`config.mk`:
```
export PLATFORM = asap7
export DESIGN_NAME = pipelined_addsub
export DESIGN_NICKNAME = d
export VERILOG_FILES = /design/src/rtl/pipelined_addsub.sv
export SDC_FILE = /design/constraint.sdc
export NUM_CORES = 1
export LEC_CHECK = 0
export BUFFER_PORTS_ARGS = -buffer_cell BUFx2_ASAP7_75t_R
export CORE_AREA = 1.2 1.2 13.6 13.8
export CORNER = TC
export CTS_CLUSTER_DIAMETER = 8
export DETAILED_ROUTE_END_ITERATION = 10
export DIE_AREA = 0 0 14.8 15
export PLACE_DENSITY = 0.84
export SYNTH_ARGS = -nofsm -noshare
export SYNTH_HDL_FRONTEND = slang
export SYNTH_SLANG_ARGS = --single-unit
```
`constraint.sdc`:
```
# times in ps, capacitances in fF
create_clock -name clk -period 570 [get_ports clk]
set_clock_uncertainty 5 [all_clocks]
set_input_delay 57 -clock clk [delete_from_list [all_inputs] [get_ports clk]]
set_output_delay 57 -clock clk [all_outputs]
set_load 5 [all_outputs]
```
`src/rtl/pipelined_addsub.sv`:
```
// Pipelined carry-lookahead adder/subtractor with valid/ready handshake.
// STAGES equal segments of 4-bit CLA groups; inter-segment carries travel through registers.
module pipelined_addsub #(
  parameter int WIDTH  = 32,
  parameter int STAGES = 2
) (
  input  logic             clk,
  input  logic             rst_n,
  input  logic             in_valid,
  output logic             in_ready,
  input  logic [WIDTH-1:0] a,
  input  logic [WIDTH-1:0] b,
  input  logic             sub,
  output logic             out_valid,
  input  logic             out_ready,
  output logic [WIDTH-1:0] sum,
  output logic             cout,
  output logic             ovf,
  output logic             zero
);

  localparam int SEG = WIDTH / STAGES;
  localparam int GRP = SEG / 4;

  logic [STAGES-1:0] v_q, c_q, v_d, c_d;
  logic [WIDTH-1:0]  a_q [STAGES];
  logic [WIDTH-1:0]  b_q [STAGES];
  logic [WIDTH-1:0]  s_q [STAGES];
  logic [WIDTH-1:0]  a_d [STAGES];
  logic [WIDTH-1:0]  b_d [STAGES];
  logic [WIDTH-1:0]  s_d [STAGES];
  logic              ovf_q, zero_q, cm_last, adv;

  // Returns {carry into segment MSB, segment carry out, segment sum}.
  function automatic logic [SEG+1:0] cla_seg(input logic [SEG-1:0] x,
                                             input logic [SEG-1:0] y,
                                             input logic           ci);
    logic [SEG-1:0] g, p, c;
    logic [GRP:0]   gc;
    logic [3:0]     gg, pp;
    g     = x & y;
    p     = x ^ y;
    c     = '0;
    gc    = '0;
    gc[0] = ci;
    for (int unsigned k = 0; k < GRP; k++) begin
      gg = g[4*k +: 4];
      pp = p[4*k +: 4];
      c[4*k]   = gc[k];
      c[4*k+1] = gg[0] | (pp[0] & gc[k]);
      c[4*k+2] = gg[1] | (pp[1] & gg[0]) | (pp[1] & pp[0] & gc[k]);
      c[4*k+3] = gg[2] | (pp[2] & gg[1]) | (pp[2] & pp[1] & gg[0])
               | (pp[2] & pp[1] & pp[0] & gc[k]);
      gc[k+1]  = gg[3] | (pp[3] & gg[2]) | (pp[3] & pp[2] & gg[1])
               | (pp[3] & pp[2] & pp[1] & gg[0]) | ((&pp) & gc[k]);
    end
    return {c[SEG-1], gc[GRP], p ^ c};
  endfunction

  assign adv       = !out_valid || out_ready;
  assign in_ready  = adv;
  assign out_valid = v_q[STAGES-1];
  assign sum       = s_q[STAGES-1];
  assign cout      = c_q[STAGES-1];
  assign ovf       = ovf_q;
  assign zero      = zero_q;

  // Each stage adds its own slice and forwards the full-width operand/sum words;
  // bits outside the active slice are pure pass-through, so only one SEG-bit CLA sits per stage.
  always_comb begin
    logic [WIDTH-1:0] sa, sb, ss;
    logic             ci, vi;
    logic [SEG+1:0]   r;
    cm_last = 1'b0;
    for (int unsigned s = 0; s < STAGES; s++) begin
      if (s == 0) begin
        sa = a;
        sb = b ^ {WIDTH{sub}};
        ss = '0;
        ci = sub;
        vi = in_valid;
      end else begin
        sa = a_q[s-1];
        sb = b_q[s-1];
        ss = s_q[s-1];
        ci = c_q[s-1];
        vi = v_q[s-1];
      end
      r = cla_seg(sa[s*SEG +: SEG], sb[s*SEG +: SEG], ci);
      ss[s*SEG +: SEG] = r[SEG-1:0];
      a_d[s] = sa;
      b_d[s] = sb;
      s_d[s] = ss;
      c_d[s] = r[SEG];
      v_d[s] = vi;
      if (s == STAGES - 1) cm_last = r[SEG+1];
    end
  end

  always_ff @(posedge clk or negedge rst_n) begin
    if (!rst_n) begin
      for (int unsigned s = 0; s < STAGES; s++) begin
        a_q[s] <= '0;
        b_q[s] <= '0;
        s_q[s] <= '0;
      end
      v_q    <= '0;
      c_q    <= '0;
      ovf_q  <= 1'b0;
      zero_q <= 1'b0;
    end else if (adv) begin
      for (int unsigned s = 0; s < STAGES; s++) begin
        a_q[s] <= a_d[s];
        b_q[s] <= b_d[s];
        s_q[s] <= s_d[s];
      end
      v_q    <= v_d;
      c_q    <= c_d;
      ovf_q  <= cm_last ^ c_d[STAGES-1];
      zero_q <= ~|s_d[STAGES-1];
    end
  end

endmodule

```
==> flow_summary.toml, run 1 <==
[place]
place.gp.congestion = 0.559
post_dp_cell_area_um2 = 100
io_buffers = 105
hpwl_um = 1290
place_ws_ps = 9.24

[final_layout]
area_delta_synth_final_pct = 17.8
layout_common_cells = "BUFx2, DFFASRHQNx1, TIEHIx1"
final_area_um2 = 103
utilization = 0.672
layout-drive-gt1-share = 0.399
nFillCells = 767
antenna_cells = 0
final_common_cell = "BUFx2"
nets = 899

[detailed_routing]
drc = 0
viasPerCell = 6.69
wl_um = 1650
drt-initial-drc-count = 147
dr.pass1.iters = 6
dr_total_vias = 6147
routedWlPerCell_um = 1.80
ant_nets = 0

[worst_setup_path]
endpoint_kind = "register"
slowest_stage = "DFFASRHQNx1"
crit_type = "register to register"
crit_top_cell = "OR5x1"
cp_max_fo = 3
start_kind = "register"
critPathTopFamily = "simple AND/OR/NAND/NOR gates"
critPathBufInv = 2
critPathRequiredTime_ps = 610
path_cells = "XOR2x2 > NAND2x1 > OR3x1 > OA211x2 > AND2x4 > FAx1 > INVx1 > AND4x1 > INVx1 > OR4x1 > OR5x1 > OR5x1 > OR5x1 > OAI22x1"
cp.arrival_ps = 604
cpPeakStageDelay_ps = 74

[global_route]
globalRoute.busiestLayer = "M3"
globalRoute.totalOverflow = 0
gr-usage-m3 = 0.198
grt_pass1_wl_um = 2680
grtUsagem4 = 0.0255
grt_start_max_net_pins = 80
track_usage = 0.0918
use_m2 = 0.195
grt_pass1_vias = 5775

[clock_tree]
cts_buffers = 9
cts_max_level = 3
cts_max_path_buffers = 2
clk_pin_slew_ps = 27
clock_sinks = 86
cts_tree = "built"
clk_latency_ps = 67
root_buffer = "BUFx4"

[logic_synthesis]
synth-async-reset-ratio = 1.00
synthCells = 629
synth_top_area_share = 0.374
yosysTopAreaCell = "DFFASRHQNx1"
ys_types = 37
synth_area_um2 = 87.2
ys.warnings.count = 1
ys_ff_latch = 86
synth_flop_cell = "DFFASRHQNx1"
syn_avg_cell_area_um2 = 0.139
ys_seq_area_frac = 0.374
synthTopCellsByArea = "DFFASRHQNx1, AO21x1, XOR2x2"

[floorplan]
die_area_um2 = 222
die_h_um = 15
die_w_um = 14.8
coreArea_um2 = 153
rows = 46
ioPinCount = 106
initial_core_util = 0.570

[outcome]
violations = "negative hold slack"
status = "finished, violations left"

[min_path]
hp-class = "input pin to asynchronous set/reset pin"

[timing]
setup_viol = 0
fin_crit_ps = 564
tightest_slew_ps = 163
rsz0062_at_grt = "false"
min_period_over_period = 0.990
hold_viol = 4
slew_violations = 0
setup_slack_ps = 5.95
holdWs_ps = -0.762
slew_headroom = 0.490
tns_ps = 0
fmax_ghz = 1.77

[flow_run]
max_cap_viol_count = 0

[pwr]
vdd_drop_max_v = 0.00214
power_density_mw_per_mm2 = 7280
p_leak_nw = 66.0
## repair_timing
action,in CTS,in global routing
hold buffers,0,4
endpoints found under the hold margin,0,4
gates resized for setup,0,0
setup buffers,0,6
endpoints found under the setup margin,0,1
## through the flow
stage	total power [mW]	std cells
6_report	0.748	919
5_1_grt	0.772	919
4_1_cts	0.745	909
3_5_place_dp	0.636	893
3_3_place_gp	0.631	893
2_1_floorplan	0.558	714
## cell families after synthesis
logic type / Yosys count / share of synthesized area
flip-flops: 86 / 0.374
AO/OA/AOI/OAI: 156 / 0.185
XOR/XNOR: 81 / 0.150
AND/OR/NAND/NOR: 172 / 0.179
buffers and inverters: 107 / 0.0657
adder cells (fa/ha/maj): 26 / 0.0458
other: 1 / 0.000502
## report_power, final
| group | internal (mW) | switching (mW) | total [mW] |
|---|---|---|---|
| clock network | 0.0480 | 0.0651 | 0.113 |
| registers | 0.228 | 0.0355 | 0.264 |
| logic | 0.176 | 0.195 | 0.371 |
| total | 0.452 | 0.295 | 0.748 |
## final timing paths
check	from	to	slack (ps)	cells past startpoint
max in group asynchronous	rst_n	a_d[31]$_DFFE_PN0P_	422	2
max	a_d[25]$_DFFE_PN0P_	zero$_DFFE_PN0P_	6	14
min reg2reg	v_q[0]$_DFFE_PN0P_	v_q[1]$_DFFE_PN0P_	51	1
max reg2reg	a_d[25]$_DFFE_PN0P_	zero$_DFFE_PN0P_	6	14
min in group clk	a[22]	a_d[22]$_DFFE_PN0P_	3	2
min	rst_n	b_d[24]$_DFFE_PN0P_	-0.8	1
## final cells by class
type,count,area [um2],area share
Inverter,77,3.44,0.0335
Timing Repair Buffer,127,9.59,0.0934
Multi-Input combinational cell,435,48.8,0.475
Clock buffer,11,1.33,0.0129
Clock inverter,5,0.481,0.00469
Tap cell,92,2.68,0.0261
Tie cell,86,3.76,0.0366
Sequential cell,86,32.6,0.317
## metal layers
layer	vias to the layer above	wire length, um
M4	74	175
M3	374	872
M6	0	0
M7	-	0
M2	3360	539
M1	2337	-
M5	2	63
## worst register-to-register path, stage delays in order (launching register included)
cell,delay [ps]
DFFASRHQNx1,74
XOR2x2,44
NAND2x1,14
OR3x1,31
OA211x2,40
AND2x4,23
FAx1,55
INVx1,17
AND4x1,31
INVx1,8
OR4x1,38
OR5x1,47
OR5x1,47
OR5x1,50
OAI22x1,17
## Yosys cell counts (all sizes together), types with 4 or more instances
cell / count
OA21: 40
AND3: 14
NAND2: 49
AND2: 26
BUF: 30
INV: 77
AND4: 7
DFFASRHQN: 86
OR2: 9
XNOR2: 41
XOR2: 40
FA: 8
AO221: 11
OR3: 11
AOI21: 4
AO21: 76
MAJ: 18
OA211: 13
NOR2: 46
## flip-flops by register name, indices dropped and copies added, names as in the netlist
signal / flops
b_d: 16
sum: 32
v_q: 2
s_d: 16
zero: 1
a_d: 16
c_q: 2
ovf: 1
Power figures use the tool's default switching activity.
==> inputs of run 2 (changes only) <==
Settings changed: SETUP_SLACK_MARGIN set to 20.0.
==> flow_summary.toml, run 2 (same netlist as run 1, synthesis figures left out) <==
[worst_setup_path]
cp_max_fo = 3
critPathTopFamily = "simple AND/OR/NAND/NOR gates"
crit_start = "b_d[24]$_DFFE_PN0P_"
critPathRequiredTime_ps = 610
cp.arrival_ps = 576
crit_type = "register to register"
path_cells = "XOR2x2 > NAND2x2 > OR3x1 > OA211x2 > AND2x4 > FAx1 > INVx1 > AND4x1 > INVx1 > OR4x1 > OR5x1 > OR5x1 > OR5x1 > OAI22x1"
endpoint_kind = "register"
critPathBufInv = 2
crit_top_cell = "OR5x1"
start_kind = "register"
regToRegSetupSlack_ps = 34
cpPeakStageDelay_ps = 72
r2r_start = "b_d[24]$_DFFE_PN0P_"
slowest_stage = "DFFASRHQNx1"

[detailed_routing]
ant_nets = 0
wl_um = 1650
dr.pass1.iters = 4
drt-initial-drc-count = 125
routedWlPerCell_um = 1.79
dr_total_vias = 6114
viasPerCell = 6.63
drc = 0

[final_layout]
layout_common_cells = "BUFx2, DFFASRHQNx1, TIEHIx1"
utilization = 0.674
antenna_cells = 0
final_area_um2 = 103
nFillCells = 769
final_common_cell = "BUFx2"
largest_reg_flops = 32
nets = 902
layout-drive-gt1-share = 0.402
area_delta_synth_final_pct = 18.2

[global_route]
use_m2 = 0.195
gr-usage-m3 = 0.201
globalRoute.totalOverflow = 0
track_usage = 0.0923
grt_pass1_wl_um = 2690
grtUsagem4 = 0.0255
grt_pass1_vias = 5806
globalRoute.busiestLayer = "M3"
grt_start_max_net_pins = 80

[min_path]
hp-class = "input pin to asynchronous set/reset pin"

[clock_tree]
clock_sinks = 86
clk_latency_ps = 67
cts_buffers = 9
cts_max_level = 3
clk_pin_slew_ps = 27
cts_tree = "built"
cts_max_path_buffers = 2
root_buffer = "BUFx4"

[floorplan]
die_area_um2 = 222
ioPinCount = 106
die_w_um = 14.8
die_h_um = 15
coreArea_um2 = 153
initial_core_util = 0.570
rows = 46

[pwr]
p_leak_nw = 66.5
vdd_drop_max_v = 0.00213
power_density_mw_per_mm2 = 7280

[outcome]
status = "finished, final reports clean"

[timing]
min_period_over_period = 0.940
rsz0062_at_grt = "false"
holdWs_ps = 0.468
tns_ps = 0
fmax_ghz = 1.87
hold_viol = 0
setup_viol = 0
tightest_slew_ps = 161
slew_violations = 0
slew_headroom = 0.498
fin_crit_ps = 536

[place]
io_buffers = 105
post_dp_cell_area_um2 = 100
place.gp.congestion = 0.559
hpwl_um = 1290

[flow_run]
max_cap_viol_count = 0
==> run 2: changes by cell type in the layout (fill, tap and decap cells not counted) <==
cell / before / now
BUFx2: 108 / 107
NAND2x2: 0 / 1
NAND2x1: 49 / 48
BUFx3: 18 / 22
==> run 2: worst paths after layout <==
| path | cells past startpoint | endpoint |
|---|---|---|
| max | 14 | zero$_DFFE_PN0P_ |
| min | 1 | a_d[24]$_DFFE_PN0P_ |
| max reg2reg | 14 | zero$_DFFE_PN0P_ |
| min reg2reg | 1 | v_q[1]$_DFFE_PN0P_ |
| max in group asynchronous | 2 | a_d[31]$_DFFE_PN0P_ |
| min in group clk | 2 | a_d[24]$_DFFE_PN0P_ |
==> run 2: area by class of cell <==
| cell class | count | area (um2) | area share |
|---|---|---|---|
| tie | 86 | 3.76 | 0.0365 |
| tap | 92 | 2.68 | 0.0260 |
| clock inverter | 5 | 0.481 | 0.00467 |
| inverter | 77 | 3.44 | 0.0334 |
| multi-input combinational | 435 | 48.9 | 0.474 |
| sequential | 86 | 32.6 | 0.316 |
| clock buffer | 11 | 1.33 | 0.0129 |
| timing repair buffer | 130 | 9.87 | 0.0958 |
==> run 2: per-layer routing <==
layer / vias to the layer above / routed length [um] / share of wire
M1: 2344 / - / -
M2: 3328 / 542 / 0.33
M3: 371 / 878 / 0.53
M4: 66 / 171 / 0.10
M5: 3 / 58 / 0.035
M6: 2 / 0 / 0
M7: - / 1 / 0.00061
==> run 2: where the power goes <==
part | total [mW] | internal, mW | switching, mW | leakage [nW]
sequential | 0.263 | 0.228 | 0.0347 | 15.3
clock | 0.113 | 0.0480 | 0.0646 | 2.28
combinational | 0.375 | 0.178 | 0.197 | 48.9
total | 0.750 | 0.454 | 0.296 | 66.5
==> run 2: timing repair <==
action                                  4_1_cts  5_1_grt
endpoints found under the setup margin        1        1
setup buffers                                 9        1
resized for setup                             0        1
pin swaps                                     4        9
hold endpoints to repair                      0        3
hold buffers                                  0        3
==> run 2: metrics by stage <==
stage | std cells | power [mW] | setup slack (ps)
detailed placement | 893 | 0.636 | 9.24
floorplan | 714 | 0.558 | 27.9
global route | 922 | 0.774 | 24.6
finish | 922 | 0.750 | 34.2
CTS | 918 | 0.750 | 22.0
global placement | 893 | 0.631 | 28.1
==> inputs of run 3 (changes only) <==
Settings changed: ABC_AREA set to 1, CORE_AREA 1.2 1.2 13.6 13.8 to 1.2 1.2 13.2 13.4, DIE_AREA 0 0 14.8 15 to 0 0 14.4 14.6, PLACE_DENSITY 0.84 to 0.85.
==> flow_summary.toml, run 3 <==
[pwr]
p_int_uw = 450
power_frac_seq = 0.347
vdd_drop_max_v = 0.00178
power_density_mw_per_mm2 = 7780
clkPwrFrac = 0.158
p_leak_nw = 60.7
p_comb_frac = 0.495
swShare = 0.401
p_switching_uw = 301

[detailed_routing]
dr_total_vias = 5476
ant_nets = 0
routedWlPerCell_um = 1.66
drc = 0
drt-initial-drc-count = 110
wl_um = 1470
viasPerCell = 6.17
dr.pass1.iters = 3

[floorplan]
die_w_um = 14.4
ioPinCount = 106
die_area_um2 = 210
coreArea_um2 = 142
rows = 44
die_h_um = 14.6
initial_core_util = 0.573

[global_route]
grt_start_max_net_pins = 88
grt_pass1_wl_um = 2390
grt_pass1_vias = 5400
track_usage = 0.0880
globalRoute.totalOverflow = 0

[timing]
min_period_over_period = 0.825
hold_viol = 0
rsz0062_at_grt = "false"
fmax_ghz = 2.13
setup_viol = 0
tns_ps = 0
slew_violations = 0
holdWs_ps = 2.13
slew_headroom = 0.431
fin_crit_ps = 470
tightest_slew_ps = 182

[final_layout]
largest_reg_flops = 32
layout-drive-gt1-share = 0.335
layout_common_cells = "BUFx2, INVx1, DFFASRHQNx1, TIEHIx1, AO21x1"
antenna_cells = 0
nets = 873
final_common_cell = "BUFx2"
area_delta_synth_final_pct = 18.7

[worst_setup_path]
cp.arrival_ps = 513
r2r_start = "a_d[22]$_DFFE_PN0P_"
crit_type = "register to register"
cp_max_fo = 4
crit_start = "a_d[22]$_DFFE_PN0P_"
regToRegSetupSlack_ps = 100
critPathRequiredTime_ps = 613
crit_path_end = "zero$_DFFE_PN0P_"
worstReg2RegEnd = "zero$_DFFE_PN0P_"
start_kind = "register"
worstRegToRegCells = 17
endpoint_kind = "register"

[flow_run]
max_cap_viol_count = 0

[place]
io_buffers = 105
place.gp.congestion = 0.561
hpwl_um = 1150

[logic_synthesis]
ys_seq_area_frac = 0.401
ys_types = 30
ys_ff_latch = 86
synth_flop_cell = "DFFASRHQNx1"
synthCells = 603
syn_avg_cell_area_um2 = 0.135
synthTopCellsByArea = "DFFASRHQNx1, XOR2x2, AO21x1"
ys_top_cells_by_count = "INVx1, DFFASRHQNx1, AO21x1"
post-synth-top-count-cell = "INVx1"
synth_top_area_share = 0.401
synth_area_um2 = 81.3
synth-async-reset-ratio = 1.00
yosysTopAreaCell = "DFFASRHQNx1"
ys.warnings.count = 1

[clock_tree]
cts_tree = "built"
cts-resized-gates = 0
cts_max_path_buffers = 2
cts_buffers = 9
clk_latency_ps = 65
clock_sinks = 86
cts_max_level = 3
clk_pin_slew_ps = 25
root_buffer = "BUFx4"

[outcome]
status = "finished, final reports clean"

[min_path]
hp-class = "input pin to asynchronous set/reset pin"
==> run 3: changes by cell type after synthesis, moves of 14 or more <==
cell and delta:
AND2x2 +28, OAI21x1 +14, OA21x2 -34, NAND2x1 -17, AOI21x1 +14, INVx1 +28
XNOR2x2 -25, NOR2x1 +25
==> run 3: kinds of logic (layout without fill, tap and decap cells) <==
logic type               count (synthesis)  count (layout)  synth area share
AND/OR/NAND/NOR                        176             176             0.194
AO/OA/AOI/OAI                          135             135             0.165
buffers and inverters                  124             236            0.0764
flip-flops                              86              86             0.401
XOR/XNOR                                67              67             0.133
adder cells (fa/ha/maj)                 14              14            0.0298
other                                    1              86          0.000538
==> run 3: through the flow <==
stage	cell area, um2	utilization	setup slack [ps]	cells	total power, mW
6_report	96.5	0.680	99.9	888	0.751
5_1_grt	96.5	0.680	81.6	888	0.779
4_1_cts	95.9	0.676	103	880	0.754
3_5_place_dp	94.0	0.663	106	865	0.637
3_3_place_gp	94.0	0.663	116	865	0.632
2_1_floorplan	85.0	-	131	688	0.564
==> run 3: metal layers <==
metal	routed length (um)	share of wire	vias to the layer above	GRT usage
M1	-	-	2139	-
M7	0	0	-	0
M5	90	0.061	0	0.0447
M2	500	0.34	2940	0.179
M6	0	0	0	0
M4	138	0.094	79	0.0270
M3	740	0.50	318	0.180
==> run 3: how the worst min path moves through the flow <==
stage	end	slack (ps)	from
after floorplan	a_d[16]$_DFFE_PN0P_	31	rst_n
after global placement	c_q[1]$_DFFE_PN0P_	53	c_q[1]$_DFFE_PN0P_
after detailed placement	c_q[1]$_DFFE_PN0P_	55	c_q[1]$_DFFE_PN0P_
after CTS	a_d[27]$_DFFE_PN0P_	2	a[27]
after global routing	a_d[22]$_DFFE_PN0P_	0.06	a[22]
final	sum[30]$_DFFE_PN0P_	2	rst_n
==> run 3: what timing repair did <==
item | 4_1_cts | 5_1_grt
endpoints found under the hold margin | 0 | 8
setup buffers | 0 | 0
hold buffers | 0 | 8
==> run 3: power groups by stage <==
stage / logic, mW / clock network [mW] / registers [mW]
floorplan: 0.302 / 0 / 0.262
global placement: 0.367 / 0 / 0.264
detailed placement: 0.372 / 0 / 0.265
CTS: 0.373 / 0.120 / 0.261
global route: 0.390 / 0.125 / 0.263
finish: 0.372 / 0.119 / 0.260
==> run 3: area by class of cell <==
| class | count | area [um2] |
|---|---|---|
| Fill cell | 714 | 45.3 |
| Multi-Input combinational cell | 392 | 42.4 |
| Sequential cell | 86 | 32.6 |
| Timing Repair Buffer | 117 | 8.66 |
| Inverter | 104 | 4.58 |
| Tie cell | 86 | 3.76 |
| Tap cell | 88 | 2.57 |
| Clock buffer | 14 | 1.81 |
| Clock inverter | 1 | 0.0875 |
==> run 3: worst max-delay path, cell delays in order, from the launching register on <==
cell         delay, ps
DFFASRHQNx1         78
XOR2x2              48
AND2x2              23
INVx1               10
OAI21x1             14
AOI21x1             19
OAI21x1             26
INVx1               17
FAx1                44
INVx1               20
AND4x1              33
AND4x1              35
NAND3x1             13
NOR2x1              14
NAND2x1             12
AOI21x1             15
NAND2x1             11
OAI21x1             12
